<file path="src/rtl/kbd_ctrl.sv">
// -----------------------------------------------------------------------------
// kbd_ctrl -- CPU-side keyboard controller.
//
// Completes the keyboard driver's four-phase int_req/int_ack handshake. Each
// delivered ASCII byte goes into a small circular FIFO. The FIFO is exposed to
// the system bus as a data port and a status port. A level interrupt is raised
// while the FIFO holds data.
//
// Ports
//   clk       in   1   system clock (same clock as the keyboard driver)
//   rst_n     in   1   asynchronous active-low reset
//   int_req   in   1   driver request; kbd_data is valid while it is high
//   kbd_data  in   8   ASCII byte from the driver
//   int_ack   out  1   handshake acknowledge (registered)
//   rd_en     in   1   one-cycle bus read strobe
//   rd_sel    in   1   0 = data port (pops the FIFO), 1 = status port
//   rd_data   out  32  registered read result; holds when rd_en = 0
//   irq       out  1   registered "FIFO non-empty" interrupt
//
// Status word layout:
//   [31:12] 0, [11:4] count, [3] 0, [2] overflow (read-to-clear),
//   [1] full, [0] nonempty
// -----------------------------------------------------------------------------
module kbd_ctrl #(
    parameter int DEPTH_LOG2 = 3
) (
    input  logic        clk,
    input  logic        rst_n,
    input  logic        int_req,
    input  logic [7:0]  kbd_data,
    output logic        int_ack,
    input  logic        rd_en,
    input  logic        rd_sel,
    output logic [31:0] rd_data,
    output logic        irq
);

    localparam int                  DEPTH     = 1 << DEPTH_LOG2;
    localparam logic [DEPTH_LOG2:0] DEPTH_CNT = (DEPTH_LOG2 + 1)'(DEPTH);

    typedef enum logic [1:0] {
        IDLE     = 2'd0,
        ACK      = 2'd1,
        WAIT_LOW = 2'd2
    } hs_state_e;

    // Handshake FSM state and its registered output.
    hs_state_e state_q;
    logic      int_ack_q;

    // FIFO bookkeeping.
    logic [DEPTH_LOG2-1:0] wr_ptr_q;
    logic [DEPTH_LOG2-1:0] rd_ptr_q;
    logic [DEPTH_LOG2:0]   count_q;
    logic [DEPTH_LOG2:0]   count_d;
    logic                  overflow_q;
    logic                  overflow_d;
    logic [7:0]            mem_q [DEPTH];

    // Bus side.
    logic [31:0] rd_data_q;
    logic [31:0] rd_data_d;
    logic        irq_q;

    // Per-cycle events.
    logic        push_req;
    logic        push;
    logic        pop;
    logic        drop;
    logic        empty;
    logic        full;
    logic        status_rd;
    logic [7:0]  count_ext;
    logic [31:0] status_word;

    // -------------------------------------------------------------------------
    // Event decode
    // -------------------------------------------------------------------------
    // A request is only taken in IDLE, so a long int_req pulse pushes once.
    assign push_req  = (state_q == IDLE) && int_req;
    assign empty     = (count_q == '0);
    assign full      = (count_q == DEPTH_CNT);
    assign status_rd = rd_en && rd_sel;
    assign pop       = rd_en && !rd_sel && !empty;
    // A pop in the same cycle frees a slot, so a push into a full FIFO
    // is still accepted then.
    assign push      = push_req && (!full || pop);
    assign drop      = push_req && !push;

    assign count_ext   = 8'(count_q);
    assign status_word = {16'b0, 4'b0, count_ext, 1'b0, overflow_q, full, !empty};

    // NOTE: every signal assigned in always_comb takes a default first, so no
    // path leaves it unassigned and no latch is inferred.
    always_comb begin
        count_d = count_q;
        if (push && !pop) begin
            count_d = count_q + 1'b1;
        end else if (pop && !push) begin
            count_d = count_q - 1'b1;
        end
    end

    // A dropped byte wins over the read-to-clear. The status word already
    // sampled the pre-read value, so an overflow in the same cycle is not lost.
    always_comb begin
        overflow_d = overflow_q;
        if (drop) begin
            overflow_d = 1'b1;
        end else if (status_rd) begin
            overflow_d = 1'b0;
        end
    end

    always_comb begin
        rd_data_d = rd_data_q;
        if (rd_en) begin
            if (rd_sel) begin
                rd_data_d = status_word;
            end else if (!empty) begin
                rd_data_d = {24'b0, mem_q[rd_ptr_q]};
            end else begin
                rd_data_d = '0;
            end
        end
    end

    // -------------------------------------------------------------------------
    // Handshake FSM
    // -------------------------------------------------------------------------
    // NOTE: sequential state is written with non-blocking assignments, so
    // every register samples the values from before the edge.
    always_ff @(posedge clk or negedge rst_n) begin
        if (!rst_n) begin
            state_q   <= IDLE;
            int_ack_q <= 1'b0;
        end else begin
            case (state_q)
                IDLE: begin
                    if (int_req) begin
                        state_q   <= ACK;
                        int_ack_q <= 1'b1;
                    end
                end
                // One unconditional cycle keeps int_ack high for at least
                // two cycles.
                ACK: begin
                    state_q <= WAIT_LOW;
                end
                WAIT_LOW: begin
                    if (!int_req) begin
                        state_q   <= IDLE;
                        int_ack_q <= 1'b0;
                    end
                end
                default: begin
                    state_q   <= IDLE;
                    int_ack_q <= 1'b0;
                end
            endcase
        end
    end

    // -------------------------------------------------------------------------
    // FIFO control, read port and interrupt
    // -------------------------------------------------------------------------
    always_ff @(posedge clk or negedge rst_n) begin
        if (!rst_n) begin
            wr_ptr_q   <= '0;
            rd_ptr_q   <= '0;
            count_q    <= '0;
            overflow_q <= 1'b0;
            rd_data_q  <= '0;
            irq_q      <= 1'b0;
        end else begin
            // The pointers are exactly DEPTH_LOG2 bits wide, so they wrap
            // modulo DEPTH on their own.
            if (push) begin
                wr_ptr_q <= wr_ptr_q + 1'b1;
            end
            if (pop) begin
                rd_ptr_q <= rd_ptr_q + 1'b1;
            end
            count_q    <= count_d;
            overflow_q <= overflow_d;
            rd_data_q  <= rd_data_d;
            // This uses the registered count, so irq lags count by one cycle.
            irq_q      <= (count_q != '0);
        end
    end

    // NOTE: the storage array has no reset. Its contents are only visible
    // through count and the pointers, which are reset. Leaving it unreset lets
    // it map onto plain RAM or register-file cells.
    always_ff @(posedge clk) begin
        if (push) begin
            mem_q[wr_ptr_q] <= kbd_data;
        end
    end

    assign int_ack = int_ack_q;
    assign rd_data = rd_data_q;
    assign irq     = irq_q;

endmodule

</file>
<file path="config.mk">
export PLATFORM = ihp-sg13g2
export DESIGN_NAME = kbd_ctrl
export DESIGN_NICKNAME = d
export VERILOG_FILES = /design/src/rtl/kbd_ctrl.sv
export SDC_FILE = /design/constraint.sdc
export NUM_CORES = 1
export LEC_CHECK = 0
export BUFFER_PORTS_ARGS = -buffer_cell sg13g2_buf_2
export CAP_MARGIN = 20
export CORE_UTILIZATION = 58
export DETAILED_ROUTE_END_ITERATION = 16
export GPL_TIMING_DRIVEN = 0
export PLACE_DENSITY_LB_ADDON = 0.2
export SLEW_MARGIN = 30
export SYNTH_ARGS = -nofsm -noshare
export SYNTH_HDL_FRONTEND = slang
export SYNTH_SLANG_ARGS = --single-unit
</file>
<file path="constraint.sdc">
create_clock -name clk -period 1.4 [get_ports clk]
set_clock_uncertainty 0.05 [all_clocks]
set_input_delay 0.28 -clock clk [delete_from_list [all_inputs] [get_ports clk]]
set_output_delay 0.28 -clock clk [all_outputs]
set_load 0.05 [all_outputs]
</file>
<file path="ihp-sg13g2_excerpts/config.mk">
# Excerpt of ihp-sg13g2/config.mk
# A value set with ?= is a default, which the design's own settings replace.
export DONT_USE_CELLS += \
sg13g2_lgcp_1 \
sg13g2_sighold \
sg13g2_slgcp_1 \
sg13g2_dfrbp_2
export IO_PLACER_V ?= Metal2
export IO_PLACER_H ?= Metal3
export CORE_MARGIN ?= 17.5
export PLACE_DENSITY ?= 0.65
export MIN_ROUTING_LAYER    ?= Metal2
export MAX_ROUTING_LAYER    ?= Metal5
</file>
<file path="ihp-sg13g2_excerpts/tech.lef">
# Excerpt of ihp-sg13g2/lef/sg13g2_tech.lef
LAYER Metal2
  TYPE ROUTING ;
  DIRECTION VERTICAL ;
  PITCH 0.48 ;
  WIDTH 0.20 ;
END Metal2
LAYER Metal3
  TYPE ROUTING ;
  DIRECTION HORIZONTAL ;
  PITCH 0.42 ;
  WIDTH 0.20 ;
END Metal3
LAYER Metal4
  TYPE ROUTING ;
  DIRECTION VERTICAL ;
  PITCH 0.48 ;
  WIDTH 0.20 ;
END Metal4
LAYER Metal5
  TYPE ROUTING ;
  DIRECTION HORIZONTAL ;
  PITCH 0.42 ;
  WIDTH 0.20 ;
END Metal5
# Excerpt of ihp-sg13g2/lef/sg13g2_stdcell.lef
SITE CoreSite
  CLASS CORE ;
  SIZE 0.48 BY 3.78 ;
END CoreSite
</file>
<file path="ihp-sg13g2_excerpts/setRC.tcl">
# Excerpt of ihp-sg13g2/setRC.tcl
# Resistance in kohm and capacitance in pF, per um of wire. Final timing uses extracted values instead.
set_layer_rc -layer Metal2 -resistance 2.53519E-03 -capacitance 1.69121E-04
set_layer_rc -layer Metal3 -resistance 1.54329E-03 -capacitance 1.82832E-04
set_layer_rc -layer Metal4 -resistance 6.31424E-04 -capacitance 1.66454E-04
set_layer_rc -layer Metal5 -resistance 6.84051E-04 -capacitance 8.57431E-05
set_wire_rc -signal -resistance 2.07259E-03 -capacitance 1.73072E-04
set_wire_rc -clock -resistance 2.48603E-03 -capacitance 1.44812E-04
</file>
<file path="ihp-sg13g2_excerpts/cells.lib">
/* An excerpt, not the whole library; the values are those that the flow read. Cells: for some kinds
   of gate, the type with the most instances after synthesis of the first run. Some cells of the
   worst setup path after synthesis of the first run are included. Delay tables are given for some
   arcs of that path, cut to the rows and columns near its slews and loads. Of an arc's conditions,
   only those that set its delay on the path are kept. Everything else is left out. */
/* ihp-sg13g2/lib/sg13g2_stdcell_typ_1p20V_25C.lib */
library (sg13g2_stdcell_typ_1p20V_25C) {
  delay_model : table_lookup;
  capacitive_load_unit (1,pf);
  leakage_power_unit : "1pW";
  time_unit : "1ns";
  voltage_unit : "1V";
  nom_temperature : 25;
  nom_voltage : 1.2;
  operating_conditions (sg13g2_stdcell_typ_1p20V_25C) {
    process : 1;
    temperature : 25;
    voltage : 1.2;
  }
  lu_table_template (TIMING_DELAY_7x7ds1) {
    variable_1 : input_net_transition;
    variable_2 : total_output_net_capacitance;
  }
  cell (sg13g2_buf_1) {
    area : 7.2576;
    cell_leakage_power : 110.317;
    pin (X) {
      direction : "output";
      function : "A";
      max_capacitance : 0.3;
    }
    pin (A) {
      direction : "input";
      capacitance : 0.00226339;
      rise_capacitance : 0.00229273;
      fall_capacitance : 0.00223405;
    }
  }
  cell (sg13g2_buf_4) {
    area : 14.5152;
    pin (X) {
      direction : "output";
      function : "A";
      max_capacitance : 1.2;
      timing () {
        related_pin : "A";
        timing_sense : positive_unate;
        timing_type : combinational;
        cell_fall (TIMING_DELAY_7x7ds1) {
          index_1 ("0.0186, 0.0966, 0.174");
          index_2 ("0.001, 0.0936");
          values ( \
            "0.0624446, 0.126646", \
            "0.0998451, 0.165055", \
            "0.124525, 0.191821" \
          );
        }
      }
    }
    pin (A) {
      direction : "input";
      capacitance : 0.00370215;
      rise_capacitance : 0.0038592;
      fall_capacitance : 0.00354511;
    }
  }
  cell (sg13g2_buf_8) {
    area : 23.5872;
    pin (X) {
      direction : "output";
      function : "A";
      max_capacitance : 2.4;
      timing () {
        related_pin : "A";
        timing_sense : positive_unate;
        timing_type : combinational;
        cell_rise (TIMING_DELAY_7x7ds1) {
          index_1 ("0.0186, 0.0966");
          index_2 ("0.001, 0.1872");
          values ( \
            "0.0558704, 0.128711", \
            "0.0936785, 0.167695" \
          );
        }
      }
    }
    pin (A) {
      direction : "input";
      capacitance : 0.00856578;
      rise_capacitance : 0.00870885;
      fall_capacitance : 0.00842272;
    }
  }
  cell (sg13g2_dfrbpq_1) {
    area : 48.9888;
    cell_leakage_power : 510.516;
    pin (Q) {
      direction : "output";
      function : "IQ";
      max_capacitance : 0.3;
    }
    pin (CLK) {
      direction : "input";
      capacitance : 0.00276968;
      rise_capacitance : 0.00296935;
      fall_capacitance : 0.00253673;
    }
    pin (D) {
      direction : "input";
      capacitance : 0.00141962;
      rise_capacitance : 0.00140953;
      fall_capacitance : 0.00142972;
    }
    pin (RESET_B) {
      direction : "input";
      capacitance : 0.00508666;
      rise_capacitance : 0.00509659;
      fall_capacitance : 0.00507838;
    }
    ff (IQ,IQN) {
      clear : "RESET_B'";
      clocked_on : "CLK";
      next_state : "D";
    }
  }
  cell (sg13g2_inv_2) {
    area : 7.2576;
    pin (Y) {
      direction : "output";
      function : "!(A)";
      max_capacitance : 0.6;
      timing () {
        related_pin : "A";
        timing_sense : negative_unate;
        timing_type : combinational;
        cell_rise (TIMING_DELAY_7x7ds1) {
          index_1 ("0.0186, 0.0966");
          index_2 ("0.001, 0.0468");
          values ( \
            "0.0178818, 0.0843021", \
            "0.0336635, 0.126716" \
          );
        }
      }
    }
    pin (A) {
      direction : "input";
      capacitance : 0.00567488;
      rise_capacitance : 0.0057764;
      fall_capacitance : 0.00557335;
    }
  }
  cell (sg13g2_mux2_1) {
    area : 18.144;
    cell_leakage_power : 246.339;
    pin (X) {
      direction : "output";
      function : "(!S*A0)+(S*A1)";
      max_capacitance : 0.3;
      timing () {
        related_pin : "S";
        timing_sense : negative_unate;
        timing_type : combinational;
        when : "(A0 * !A1)";
        cell_rise (TIMING_DELAY_7x7ds1) {
          index_1 ("0.0186, 0.0966");
          index_2 ("0.001, 0.0234");
          values ( \
            "0.115562, 0.184804", \
            "0.148863, 0.218209" \
          );
        }
      }
    }
    pin (A0) {
      direction : "input";
      capacitance : 0.00278055;
      rise_capacitance : 0.00282301;
      fall_capacitance : 0.00273808;
    }
    pin (A1) {
      direction : "input";
      capacitance : 0.00288461;
      rise_capacitance : 0.0029269;
      fall_capacitance : 0.00284232;
    }
    pin (S) {
      direction : "input";
      capacitance : 0.00505031;
      rise_capacitance : 0.00509659;
      fall_capacitance : 0.00500403;
    }
  }
  cell (sg13g2_nand2_2) {
    area : 10.8864;
    pin (Y) {
      direction : "output";
      function : "!(A*B)";
      max_capacitance : 0.6;
      timing () {
        related_pin : "B";
        timing_sense : negative_unate;
        timing_type : combinational;
        cell_fall (TIMING_DELAY_7x7ds1) {
          index_1 ("0.0186, 0.0966, 0.174");
          index_2 ("0.001, 0.0468");
          values ( \
            "0.0335398, 0.133185", \
            "0.0573555, 0.170153", \
            "0.0707263, 0.201703" \
          );
        }
      }
    }
    pin (A) {
      direction : "input";
      capacitance : 0.00559162;
      rise_capacitance : 0.00568422;
      fall_capacitance : 0.00549903;
    }
    pin (B) {
      direction : "input";
      capacitance : 0.00571313;
      rise_capacitance : 0.00595231;
      fall_capacitance : 0.00547395;
    }
  }
  cell (sg13g2_nor2b_2) {
    area : 12.7008;
    pin (Y) {
      direction : "output";
      function : "!(A+!B_N)";
      max_capacitance : 0.6;
      timing () {
        related_pin : "B_N";
        timing_sense : positive_unate;
        timing_type : combinational;
        cell_rise (TIMING_DELAY_7x7ds1) {
          index_1 ("0.0186, 0.0966, 0.174");
          index_2 ("0.001, 0.0468");
          values ( \
            "0.0785573, 0.213982", \
            "0.116584, 0.252127", \
            "0.14183, 0.278166" \
          );
        }
      }
    }
    pin (A) {
      direction : "input";
      capacitance : 0.00567165;
      rise_capacitance : 0.00582798;
      fall_capacitance : 0.00551533;
    }
    pin (B_N) {
      direction : "input";
      capacitance : 0.00268047;
      rise_capacitance : 0.00272502;
      fall_capacitance : 0.00263592;
    }
  }
}
</file>
Yosys cells after proc, flatten, opt, wreduce, memory -nomap -nowiden
Memories as Yosys holds them, arrays and structs flattened.
Index checks and enable logic that the tools add are counted.
{"block": "word_totals", "word_cells": 54, "memories": 1, "ramBits": 64, "output_inout_bits": 34, "ff_bits": 47, "inputBits": 13}
{"block": "classes", "n_addsub": 4, "reduce_logical": 21, "muxes": 14, "eq_ne": 5, "bitwise": 1}
{"memory": "mem_q", "depth": 8, "word_bits": 8, "rd": 1, "rd_ports_with_merged_regs": 0, "wr": 1, "line_no": "58", "rtl": "logic [7:0] mem_q [DEPTH];"}
{"operator": "$mux 8", "n": 2}
{"operator": "$logic_and 1x1->1", "n": 8}
{"operator": "$mux 4", "n": 2}
{"operator": "$add 3x1->3 const B", "n": 2}
{"operator": "$mux 1", "n": 6}
{"operator": "$pmux 2 s3", "n": 1}
{"operator": "$logic_not 1->1", "n": 5}
{"operator": "$add 4x1->4 const B", "n": 1}
{"operator": "$eq 4x4->1 const B", "n": 1}
{"operator": "$logic_not 4->1", "n": 1}
{"operator": "$mux 2", "n": 2}
{"operator": "$ne 2x2->1 const B", "n": 2}
{"operator": "$reduce_bool 2->1", "n": 2}
{"operator": "$reduce_bool 4->1", "n": 1}
{"operator": "$sub 4x1->4 const B", "n": 1}
{"operator": "$pmux 1 s3", "n": 1}
{"operator": "$reduce_and 3->1", "n": 1}
{"operator": "$eq 2x1->1 const B", "n": 1}
{"operator": "$eq 2x2->1 const B", "n": 1}
{"operator": "$logic_not 2->1", "n": 1}
{"operator": "$reduce_and 2->1", "n": 1}
{"operator": "$logic_or 1x1->1", "n": 1}
{"operator": "$not 1->1", "n": 1}

Longest topological paths before layout
Gate-level depths: netlist of the first run.
{"block": "depth", "depth_word": 9, "ltp_mapped": 7, "depth_no_buf": 5}

Worst setup path before layout of the first run
Ideal clock, no wire load.
{"block": "synth_path", "path_kind": "input port to flip-flop", "from": "in int_req", "to": "mem mem_q[7][0]", "t_arrival_ns": 0.946, "path_buffers": 2, "path_slack_ns": 0.286, "stages": 7, "setup_time_ns": 0.118, "required_time_ns": 1.232, "cell_sequence": "nor2b_2 -> nand2_2 -> inv_2 -> buf_8 -> nand4_1 -> buf_4 -> mux2_1"}
{"block": "synth_via", "elab_chain_len": 4}
{"element": "start, declared", "line_no": "29", "rtl": "input logic int_req,"}
{"element": "$logic_and 1x1->1", "line_no": "80", "rtl": "assign push_req = (state_q == IDLE) && int_req;"}
{"element": "$logic_and 1x1->1", "line_no": "87", "rtl": "assign push = push_req && (!full || pop);"}
{"element": "$mux 1", "line_no": "196", "rtl": "if (push) begin"}
{"element": "$mux 1 (not written as such)", "line_no": "197", "rtl": "mem_q[wr_ptr_q] <= kbd_data;"}
{"element": "end, declared", "line_no": "58"}
No other way between the ends.

Worst setup path after layout of the first run
{"block": "layout_path", "from": "reg count_q[0]", "to": "mem mem_q[5][3]"}
{"block": "layout_via", "elab_chain_len": 7, "word_cells_on_any_way": 9, "classes_between": "1 x eq/ne; 2 x mux; 6 x reduce/logical"}
{"element": "start, declared", "line_no": "54", "rtl": "logic [DEPTH_LOG2:0] count_q;"}
{"element": "start signal, assigned", "line_no": "184", "rtl": "count_q <= count_d;"}
{"element": "$logic_not 4->1", "line_no": "81", "rtl": "assign empty = (count_q == '0);"}
{"element": "$logic_not 1->1"}
{"element": "$logic_and 1x1->1", "line_no": "84", "rtl": "assign pop = rd_en && !rd_sel && !empty;"}
{"element": "$logic_or 1x1->1 (*)", "line_no": "87"}
{"element": "$logic_and 1x1->1 (*)", "line_no": "87"}
{"element": "$mux 1 (*)", "line_no": "196"}
{"element": "$mux 1 (not written as such) (*)", "line_no": "197"}
Every way passes the cells marked *; elsewhere a longest branch is shown, timed or not.

Cells and area after synthesis of the first run, for the excerpt's cell types
{"lib_cell": "dfrbpq_1", "n": 87, "area_um2": 4262.0}
{"lib_cell": "mux2_1", "n": 70, "area_um2": 1270.1}
{"lib_cell": "buf_1", "n": 26, "area_um2": 188.7}
{"lib_cell": "buf_4", "n": 8, "area_um2": 116.1}
{"lib_cell": "buf_8", "n": 3, "area_um2": 70.8}
{"lib_cell": "nor2b_2", "n": 1, "area_um2": 12.7}
{"lib_cell": "nand2_2", "n": 1, "area_um2": 10.9}
{"lib_cell": "inv_2", "n": 1, "area_um2": 7.3}
{"lib_cell": "types not in the excerpt (26)", "n": 126, "area_um2": 1687.3}
{"lib_cell": "all cells", "n": 323, "area_um2": 7625.8}

Slew, load and delay along the worst setup path after synthesis of the first run
Ideal clock, no wire load.
{"block": "synth_launch", "path_kind": "input port to flip-flop", "port_arrival_ns": 0.2800}
{"lib_cell": "nor2b_2", "pins": "B_N -> Y", "edge_in_out": "rise -> rise", "in_slew_ns": 0.0000, "load_cap_pF": 0.0120, "cell_delay_ns": 0.1020}
{"lib_cell": "nand2_2", "pins": "B -> Y", "edge_in_out": "rise -> fall", "in_slew_ns": 0.0720, "load_cap_pF": 0.0086, "cell_delay_ns": 0.0679}
{"lib_cell": "inv_2", "pins": "A -> Y", "edge_in_out": "fall -> rise", "in_slew_ns": 0.0474, "load_cap_pF": 0.0242, "cell_delay_ns": 0.0624}
{"lib_cell": "buf_8", "pins": "A -> X", "edge_in_out": "rise -> rise", "in_slew_ns": 0.0602, "load_cap_pF": 0.0286, "cell_delay_ns": 0.0869}
{"lib_cell": "nand4_1", "pins": "B -> Y", "edge_in_out": "rise -> fall", "in_slew_ns": 0.0295, "load_cap_pF": 0.0036, "cell_delay_ns": 0.0952}
{"lib_cell": "buf_4", "pins": "A -> X", "edge_in_out": "fall -> fall", "in_slew_ns": 0.0871, "load_cap_pF": 0.0400, "cell_delay_ns": 0.1227}
{"lib_cell": "mux2_1", "pins": "S -> X", "edge_in_out": "fall -> rise", "in_slew_ns": 0.0465, "load_cap_pF": 0.0014, "cell_delay_ns": 0.1287}
{"block": "synth_capture", "t_arrival_ns": 0.9459, "required_time_ns": 1.2322, "path_slack_ns": 0.2863}

==> out/results.ini, run 1 <==
[pwr]
seqPwrFrac_pct = 54.4
p_sw_share_pct = 23.7
irDropWorstVdd_mv = 11.6
switchingPower_mw = 2.35
intPower_mw = 7.60
p_leak_nw = 278
power.density_nw_per_um2 = 1090
clock_power_share_pct = 15.3
p_comb_share_pct = 30.3
total_power_mw = 9.95

[clocking]
cts_sinks = 87
cts_tree = built
htree_levels = 4
cts_made_buffers = 17
clk_pin_slew_ps = 40
clk_latency_ps = 340
cts_root_buffer = buf_4
cts_buffer_depth = 2

[layout]
final_cells = 476
multi_input_area_sq_um = 2850
regArea_sq_um = 4270
final_util_pct = 73.2
nets = 482
post-route-cell-area_sq_um = 9170
drive_gt1_share_pct = 14.9
n_fill_cell = 524
area_growth_pct = 20.2
n_antenna_cell = 0

[worst_hold_path]
holdPathStages = 3
hp-start = int_req
hold_path.class = input pin to flip-flop
worstHoldEndpoint = state_q[1]

[setup_path]
timing.rr.end = mem_q[5][3]
cp_cell_sequence = buf_16 -> buf_8 -> nor3_2 -> nand3_1 -> buf_4 -> buf_1 -> nand4_1 -> buf_4 -> mux2_1
cp-start-kind = flip-flop
cp-end-kind = flip-flop
arrival_ps = 1470
path_buf_inv = 5
critPathMaxStageDelay_ps = 200
crit_fanout = 8
r2r_start = count_q[0]
crit_family = buffers and inverters
r2r_cells = 9
r2r_slack_ps = 90
worst-setup-path-type = flip-flop to flip-flop
slowest_stage = dfrbpq_2
cp_common_cell = buf_4
required_ps = 1570

[sta]
finalSetupViolations = 0
drv_fanout = 1
slew-limit-headroom_pct = 86.0
fin_hold_ws_ps = 90.2
max_freq_mhz = 766
layout_worst_path_cycle_share_pct = 93.2
hold_viol = 0
tns_ps = 0
fin_ws_ps = 94.7
fin_crit_ps = 1310
slew_viol_final = 0
tightestPinTransition_ps = 350

[drt]
wl_per_cell_microns = 26.2
wl_metal3_mm = 5.74
drc_errors = 0
via_per_inst = 5.72
drtIter0Drc = 187
routed-wl-metal4_microns = 489
wl_metal2_mm = 6.24
via_count = 2725
ant_nets = 0
dr.pass1.iters = 4
routed_wirelength_mm = 12.5

[place]
place_inst = 447
port_buffers = 22
placed_area_sq_um = 8570
dpl_worst_slack_ps = -541
hpwl_mm = 8.90
gp_congestion = 0.453

[global_routing]
antenna_found_initial = 0
grt_usage_pct = 8.00
grt_pass1_vias = 2889
grt_max_degree = 17
gr-total-overflow = 0
grt_pass1_wl_mm = 19.6

[floorplanning]
start_util_pct = 60.9
die_h_microns = 150
die_w_microns = 150
dieArea_sq_um = 22400
core_area_sq_um = 12500
ioPinCount = 47
tap_cells = 0
rows = 29

[synthesis]
ys_warn_count = 1
synthCells = 323
ys_types = 34
synth_top_area_share_pct = 55.9
syn_area_sq_um = 7630
synth_seq_cells = 87
ys.flop_type = dfrbpq_1
yosysTopAreaCell = dfrbpq_1
ys_seq_area_share_pct = 55.9
synth_most_common_cell = dfrbpq_1
synth_area_leaders = dfrbpq_1, mux2_1, mux4_1
syn-mean-instance-area_sq_um = 23.6
synthTopCellsByCount = dfrbpq_1, mux2_1, buf_1, nand2_1

[flow_run]
max-cap-violations = 0

[outcome]
violations = max-fanout violations
status = finished with violations

[final cells by class]
class / count / share of cell area (%)
inverter: 7 / 0.435
clock inverter: 9 / 0.534
multi-input combinational: 185 / 31.1
clock buffer: 17 / 4.28
buffer: 41 / 5.13
tie: 88 / 6.97
sequential: 87 / 46.5
timing repair buffer: 42 / 5.01
[worst max-delay path by stage]
stage,cells past startpoint,from,slack [ps],end
3_3_place_gp,7,rd_sel,50,mem_q[1][4]
3_5_place_dp,8,rd_ptr_q[0],-540,rd_data[6]
5_1_grt,9,count_q[0],-6,mem_q[7][0]
2_1_floorplan,7,int_req,290,mem_q[7][0]
4_1_cts,9,count_q[0],10,mem_q[0][6]
6_report,9,count_q[0],90,mem_q[5][3]
[state kept, by name, summed over array words and instances (netlist names)]
| register | count |
|---|---|
| wr_ptr_q | 3 |
| state_q | 2 |
| mem_q | 64 |
| irq | 1 |
| rd_ptr_q | 3 |
| overflow_q | 1 |
| count_q | 4 |
| rd_data | 8 |
| int_ack | 1 |
[repair_timing]
action	in CTS	in global routing
hold buffers	0	0
endpoints found under the setup margin	40	65
setup buffers	2	2
gates resized for setup	14	12
pin swaps	1	3
[logic make-up after synthesis]
group / after synthesis / synth area share, %
simple gates: 69 / 8.30
xor+xnor: 6 / 1.14
other cells: 2 / 0.190
flops: 87 / 55.9
compound gates: 23 / 3.04
mux: 87 / 24.9
buf+inv: 49 / 6.52
[power by group through the flow]
stage	registers, mW	clock network [mW]	logic [mW]
detailed placement	5.45	0	2.88
global placement	5.41	0	2.74
CTS	5.42	1.54	2.95
floorplan	5.50	0	2.12
global route	5.52	1.66	3.25
finish	5.42	1.52	3.01
[per-layer routing]
metal   track usage (%)  up-vias  share of wire [%]
Metal5                0        -                  0
Metal3             12.7       68                 46
Metal4            0.123        0                3.9
Metal1                -     1434                  -
Metal2             20.0     1223                 50
[cell usage in the layout, fill, tap and decap left out]
master    instances
a21o_1            1
a21oi_1          11
a221oi_1          3
a22oi_1           2
and2_1            6
buf_1            38
buf_16            2
buf_2            28
buf_4             6
buf_8            26
dfrbpq_1         85
dfrbpq_2          2
inv_1            15
inv_2             1
mux2_1           70
mux2_2            1
mux4_1           16
nand2_1          17
nand2_2           1
nand2b_1          2
nand2b_2          1
nand3_1          16
nand4_1           8
nor2_1            5
nor2b_1           6
nor2b_2           1
nor3_1            2
nor3_2            1
nor4_1            1
nor4_2            1
o21ai_1           6
or2_1             1
tiehi            64
tielo            24
xnor2_1           6
[worst min-delay path, stage by stage]
cell	delay, ps
buf_2	70
nand2_1	40
o21ai_1	50
Power figures use the tool's default switching activity.
==> inputs of run 2 (changes only) <==
--- a/config.mk
+++ b/config.mk
@@ -7,7 +7,9 @@
 export LEC_CHECK = 0
 export BUFFER_PORTS_ARGS = -buffer_cell sg13g2_buf_2
 export CAP_MARGIN = 20
-export CORE_UTILIZATION = 58
+export CELL_PAD_IN_SITES_DETAIL_PLACEMENT = 0
+export CELL_PAD_IN_SITES_GLOBAL_PLACEMENT = 2
+export CORE_UTILIZATION = 43
 export DETAILED_ROUTE_END_ITERATION = 16
 export GPL_TIMING_DRIVEN = 0
 export PLACE_DENSITY_LB_ADDON = 0.2
==> out/results.ini, run 2 (synthesis results as in run 1) <==
[sta]
fin_ws_ps = 99.8
finalSetupViolations = 0
layout_worst_path_cycle_share_pct = 92.9
tightestPinTransition_ps = 344
tns_ps = 0
fin_crit_ps = 1300
rsz0062_at_grt = false
slew_viol_final = 0
drv_fanout = 1
max_freq_mhz = 769
fin_hold_ws_ps = 79.3
hold_viol = 0
slew-limit-headroom_pct = 86.3

[drt]
drtIter0Drc = 114
ant_nets = 0
dr.pass1.iters = 4
drc_errors = 0
via_count = 2633
routed_wirelength_mm = 12.9
wl_per_cell_microns = 27.2
via_per_inst = 5.54

[setup_path]
critPathMaxStageDelay_ps = 190
slowest_stage = dfrbpq_2
timing.rr.end = mem_q[4][3]
r2r_cells = 9
cp-end-kind = flip-flop
r2r_slack_ps = 100
crit_fanout = 8
required_ps = 1570
cp-start-kind = flip-flop
r2r_start = count_q[1]
cp_common_cell = buf_4
crit_family = buffers and inverters
cp_cell_sequence = buf_8 -> buf_4 -> nor3_2 -> nand3_1 -> buf_4 -> buf_1 -> nand4_1 -> buf_4 -> mux2_1
worst-setup-path-type = flip-flop to flip-flop
path_depth = 9
path_buf_inv = 5
arrival_ps = 1470

[clocking]
clk_pin_slew_ps = 40
cts_sinks = 87
clk_latency_ps = 340
ctsHoldBuffers = 0
cts_buffer_depth = 2
cts_root_buffer = buf_4
cts_tree = built
htree_levels = 4
cts_made_buffers = 17

[floorplanning]
die_w_microns = 168
tap_cells = 0
dieArea_sq_um = 28300
core_area_sq_um = 17000
start_util_pct = 44.8
die_h_microns = 168
ioPinCount = 47
rows = 34

[layout]
top_register = mem_q
most-common-layout-cells = dfrbpq_1, mux2_1, tiehi
largest_reg_flops = 64
final_common_cell = dfrbpq_1
n_fill_cell = 934
nets = 481
final_cells = 475
multi_input_area_sq_um = 2860
drive_gt1_share_pct = 15.4
area_growth_pct = 19.8
post-route-cell-area_sq_um = 9140
regArea_sq_um = 4260
n_antenna_cell = 0
final_util_pct = 53.7

[pwr]
intPower_mw = 7.56
p_sw_share_pct = 23.7
total_power_mw = 9.91
p_comb_share_pct = 30.1
clock_power_share_pct = 15.5
irDropWorstVdd_mv = 11.2
p_leak_nw = 545
seqPwrFrac_pct = 54.4
power.density_nw_per_um2 = 1080
switchingPower_mw = 2.35

[global_routing]
grt_pass1_vias = 2856
antenna_found_initial = 0
grt_usage_pct = 6.48
grt_max_degree = 17
grt_pass1_wl_mm = 20.1
gr-total-overflow = 0

[place]
dpl_worst_slack_ps = -540
port_buffers = 22
gp_congestion = 0.455
place_inst = 447
placed_area_sq_um = 8570
hpwl_mm = 9.09

[worst_hold_path]
holdPathStages = 3
worstHoldEndpoint = state_q[1]
hold_path.class = input pin to flip-flop
hp-start = int_req

[flow_run]
max-cap-violations = 0

[outcome]
violations = max-fanout violations
status = finished with violations

## run 2: cell count changes in the layout (fill, tap and decap cells not counted)
cell / change
buf_4: +1
inv_2: +1
a21oi_1: -1
inv_1: -1
buf_1: -2
buf_16: -1
buf_2: +1
a21oi_2: +1
dfrbpq_2: -1
dfrbpq_1: +1
## run 2: layout make-up
cell class                      instances  area share [%]
Buffer                                 42            5.40
Clock buffer                           17            4.29
Clock inverter                          9           0.536
Inverter                                7           0.457
Multi-Input combinational cell        185            31.3
Sequential cell                        87            46.7
Tie cell                               88            6.99
Timing Repair Buffer                   40            4.37
## run 2: timing repair
| item | in CTS | in global routing |
|---|---|---|
| setup endpoints to repair | 40 | 49 |
| hold endpoints to repair | 0 | 0 |
| pin swaps | 1 | 3 |
| gates resized for setup | 13 | 10 |
| setup buffers | 1 | 1 |
## run 2: worst max-delay path by stage
stage | slack (ps) | startpoint | end
2_1_floorplan | 290 | int_req | mem_q[7][0]
3_3_place_gp | 6 | rd_sel | mem_q[7][7]
3_5_place_dp | -540 | rd_ptr_q[0] | rd_data[6]
4_1_cts | 20 | count_q[1] | mem_q[1][4]
5_1_grt | 4 | count_q[1] | mem_q[4][0]
6_report | 100 | count_q[1] | mem_q[4][3]
## run 2: metal layers
metal / wire length [microns] / up-vias / global-route usage, %
Metal1: - / 1437 / -
Metal2: 6880 / 1180 / 16.2
Metal3: 5910 / 16 / 10.3
Metal4: 128 / 0 / 0
Metal5: 0 / - / 0
## run 2: power by group through the flow
| stage | Sequential, mW | Combinational [mW] | Clock, mW |
|---|---|---|---|
| 3_5_place_dp | 5.44 | 2.91 | 0 |
| 4_1_cts | 5.40 | 2.97 | 1.56 |
| 2_1_floorplan | 5.50 | 2.12 | 0 |
| 5_1_grt | 5.50 | 3.24 | 1.67 |
| 6_report | 5.39 | 2.98 | 1.53 |
| 3_3_place_gp | 5.42 | 2.79 | 0 |
## run 2: worst register-to-register path, stage by stage, from the launching register on
cell and delay, ps:
dfrbpq_2 190, buf_8 70, buf_4 90, nor3_2 80, nand3_1 140, buf_4 120, buf_1 60, nand4_1 50
buf_4 150, mux2_1 180
==> inputs of run 3 (changes only) <==
--- a/config.mk
+++ b/config.mk
@@ -12,7 +12,7 @@
 export CORE_UTILIZATION = 43
 export DETAILED_ROUTE_END_ITERATION = 16
 export GPL_TIMING_DRIVEN = 0
-export PLACE_DENSITY_LB_ADDON = 0.2
+export PLACE_DENSITY = 0.88
 export SLEW_MARGIN = 30
 export SYNTH_ARGS = -nofsm -noshare
 export SYNTH_HDL_FRONTEND = slang
==> out/results.ini, run 3 (synthesis results as in run 1) <==
[layout]
post-route-cell-area_sq_um = 9160
top_register = mem_q
nets = 481
drive_gt1_share_pct = 15.2
largest_reg_flops = 64
most-common-layout-cells = dfrbpq_1, mux2_1, tiehi
final_common_cell = dfrbpq_1
n_antenna_cell = 0
area_growth_pct = 20.2

[drt]
dr.pass1.iters = 4
wl_per_cell_microns = 26.1
via_count = 2586
via_per_inst = 5.44
ant_nets = 0
drc_errors = 0
routed_wirelength_mm = 12.4
drtIter0Drc = 123

[place]
placed_area_sq_um = 8570
hpwl_mm = 8.93
gp_congestion = 0.453
port_buffers = 22

[floorplanning]
dieArea_sq_um = 28300
core_area_sq_um = 17000
ioPinCount = 47
rows = 34
die_w_microns = 168
start_util_pct = 44.8
tap_cells = 0
die_h_microns = 168

[setup_path]
critPathMaxStageDelay_ps = 200
crit_family = buffers and inverters
r2r_cells = 9
crit_fanout = 8
cp-end-kind = flip-flop
required_ps = 1570
worst-setup-path-type = flip-flop to flip-flop
cp_common_cell = buf_4
cp-start-kind = flip-flop
arrival_ps = 1480
slowest_stage = dfrbpq_2
startpoint = count_q[0]
worstSetupEndpoint = mem_q[4][5]
r2r_start = count_q[0]
r2r_slack_ps = 90
timing.rr.end = mem_q[4][5]
path_buf_inv = 5
cp_cell_sequence = buf_16 -> buf_4 -> nor3_2 -> nand3_1 -> buf_4 -> buf_1 -> nand4_1 -> buf_8 -> mux2_1
path_depth = 9

[sta]
drv_fanout = 1
layout_worst_path_cycle_share_pct = 93.7
fin_crit_ps = 1310
max_freq_mhz = 763
tightestPinTransition_ps = 354
finalSetupViolations = 0
slew-limit-headroom_pct = 85.9
hold_viol = 0
slew_viol_final = 0
tns_ps = 0

[global_routing]
grt_max_degree = 17
antenna_found_initial = 0
grt_pass1_vias = 2846
grt_pass1_wl_mm = 19.5
gr-total-overflow = 0
grt_usage_pct = 6.25

[outcome]
violations = max-fanout violations
status = finished with violations

[pwr]
power.density_nw_per_um2 = 1080
irDropWorstVdd_mv = 7.09
p_leak_nw = 551

[clocking]
cts_sinks = 87
cts_buffer_depth = 2
ctsHoldBuffers = 0
cts_made_buffers = 17
clk_latency_ps = 330
cts_tree = built
cts_root_buffer = buf_4
htree_levels = 4
clk_pin_slew_ps = 40

[flow_run]
max-cap-violations = 0

[worst_hold_path]
hold_path.class = input pin to flip-flop

-- run 3: changes by cell type in the layout (fill, tap and decap cells not counted) --
cell / change
a21oi_1: +1
a21oi_2: -1
buf_2: -3
buf_4: +1
buf_8: +2
-- run 3: worst reg2reg max path: cells and delay by family (launching register included) --
family                 cells  stage delay [ps]
flip-flops                 1              200
AND/OR/NAND/NOR            3              280
multiplexers               1              140
buffers and inverters      5              520
-- run 3: worst min path at each step --
stage	depth (start not counted)	from	end	slack, ps
after global routing	3	int_req	state_q[1]	70
after detailed placement	2	overflow_q	overflow_q	240
after floorplan	2	overflow_q	overflow_q	210
final	3	int_req	state_q[1]	90
after CTS	3	int_req	state_q[1]	70
after global placement	2	overflow_q	overflow_q	230
-- run 3: what timing repair did --
| item | 4_1_cts | 5_1_grt |
|---|---|---|
| endpoints found under the setup margin | 55 | 51 |
| gates resized for setup | 15 | 12 |
| pin swaps | 3 | 2 |
| setup buffers | 1 | 1 |
| hold endpoints to repair | 0 | 0 |
-- run 3: routing by layer --
| layer | up-vias | GRT usage [%] | routed length [microns] |
|---|---|---|---|
| Metal1 | 1429 | - | - |
| Metal2 | 1131 | 14.8 | 6350 |
| Metal3 | 26 | 10.6 | 5950 |
| Metal4 | 0 | 0 | 113 |
| Metal5 | - | 0 | 0 |
-- run 3: power breakdown --
part | switching [mW] | internal, mW
Sequential | 0.436 | 4.96
Combinational | 1.23 | 1.74
Clock | 0.647 | 0.881
-- run 3: layout make-up --
cell class                 count  area, sq um
fill                         912         7860
sequential                    87         4260
multi-input combinational    185         2850
tie                           88          639
buffer                        42          523
timing repair buffer          40          405
clock buffer                  17          392
clock inverter                 9         49.0
inverter                       7         41.7
-- run 3: through the flow --
| step | utilization, % | std cells | hold slack (ps) | setup WS, ps | power (mW) |
|---|---|---|---|---|---|
| 5_1_grt | 53.8 | 475 | 68.2 | -2.08 | 10.4 |
| 2_1_floorplan | - | 409 | 212 | 286 | 7.61 |
| 4_1_cts | 53.4 | 474 | 71.1 | 3.35 | 9.92 |
| 3_5_place_dp | 50.3 | 447 | 237 | -549 | 8.33 |
| 6_report | 53.8 | 475 | 89.5 | 88.7 | 9.89 |
| 3_3_place_gp | 49.6 | 431 | 232 | 17.5 | 8.19 |
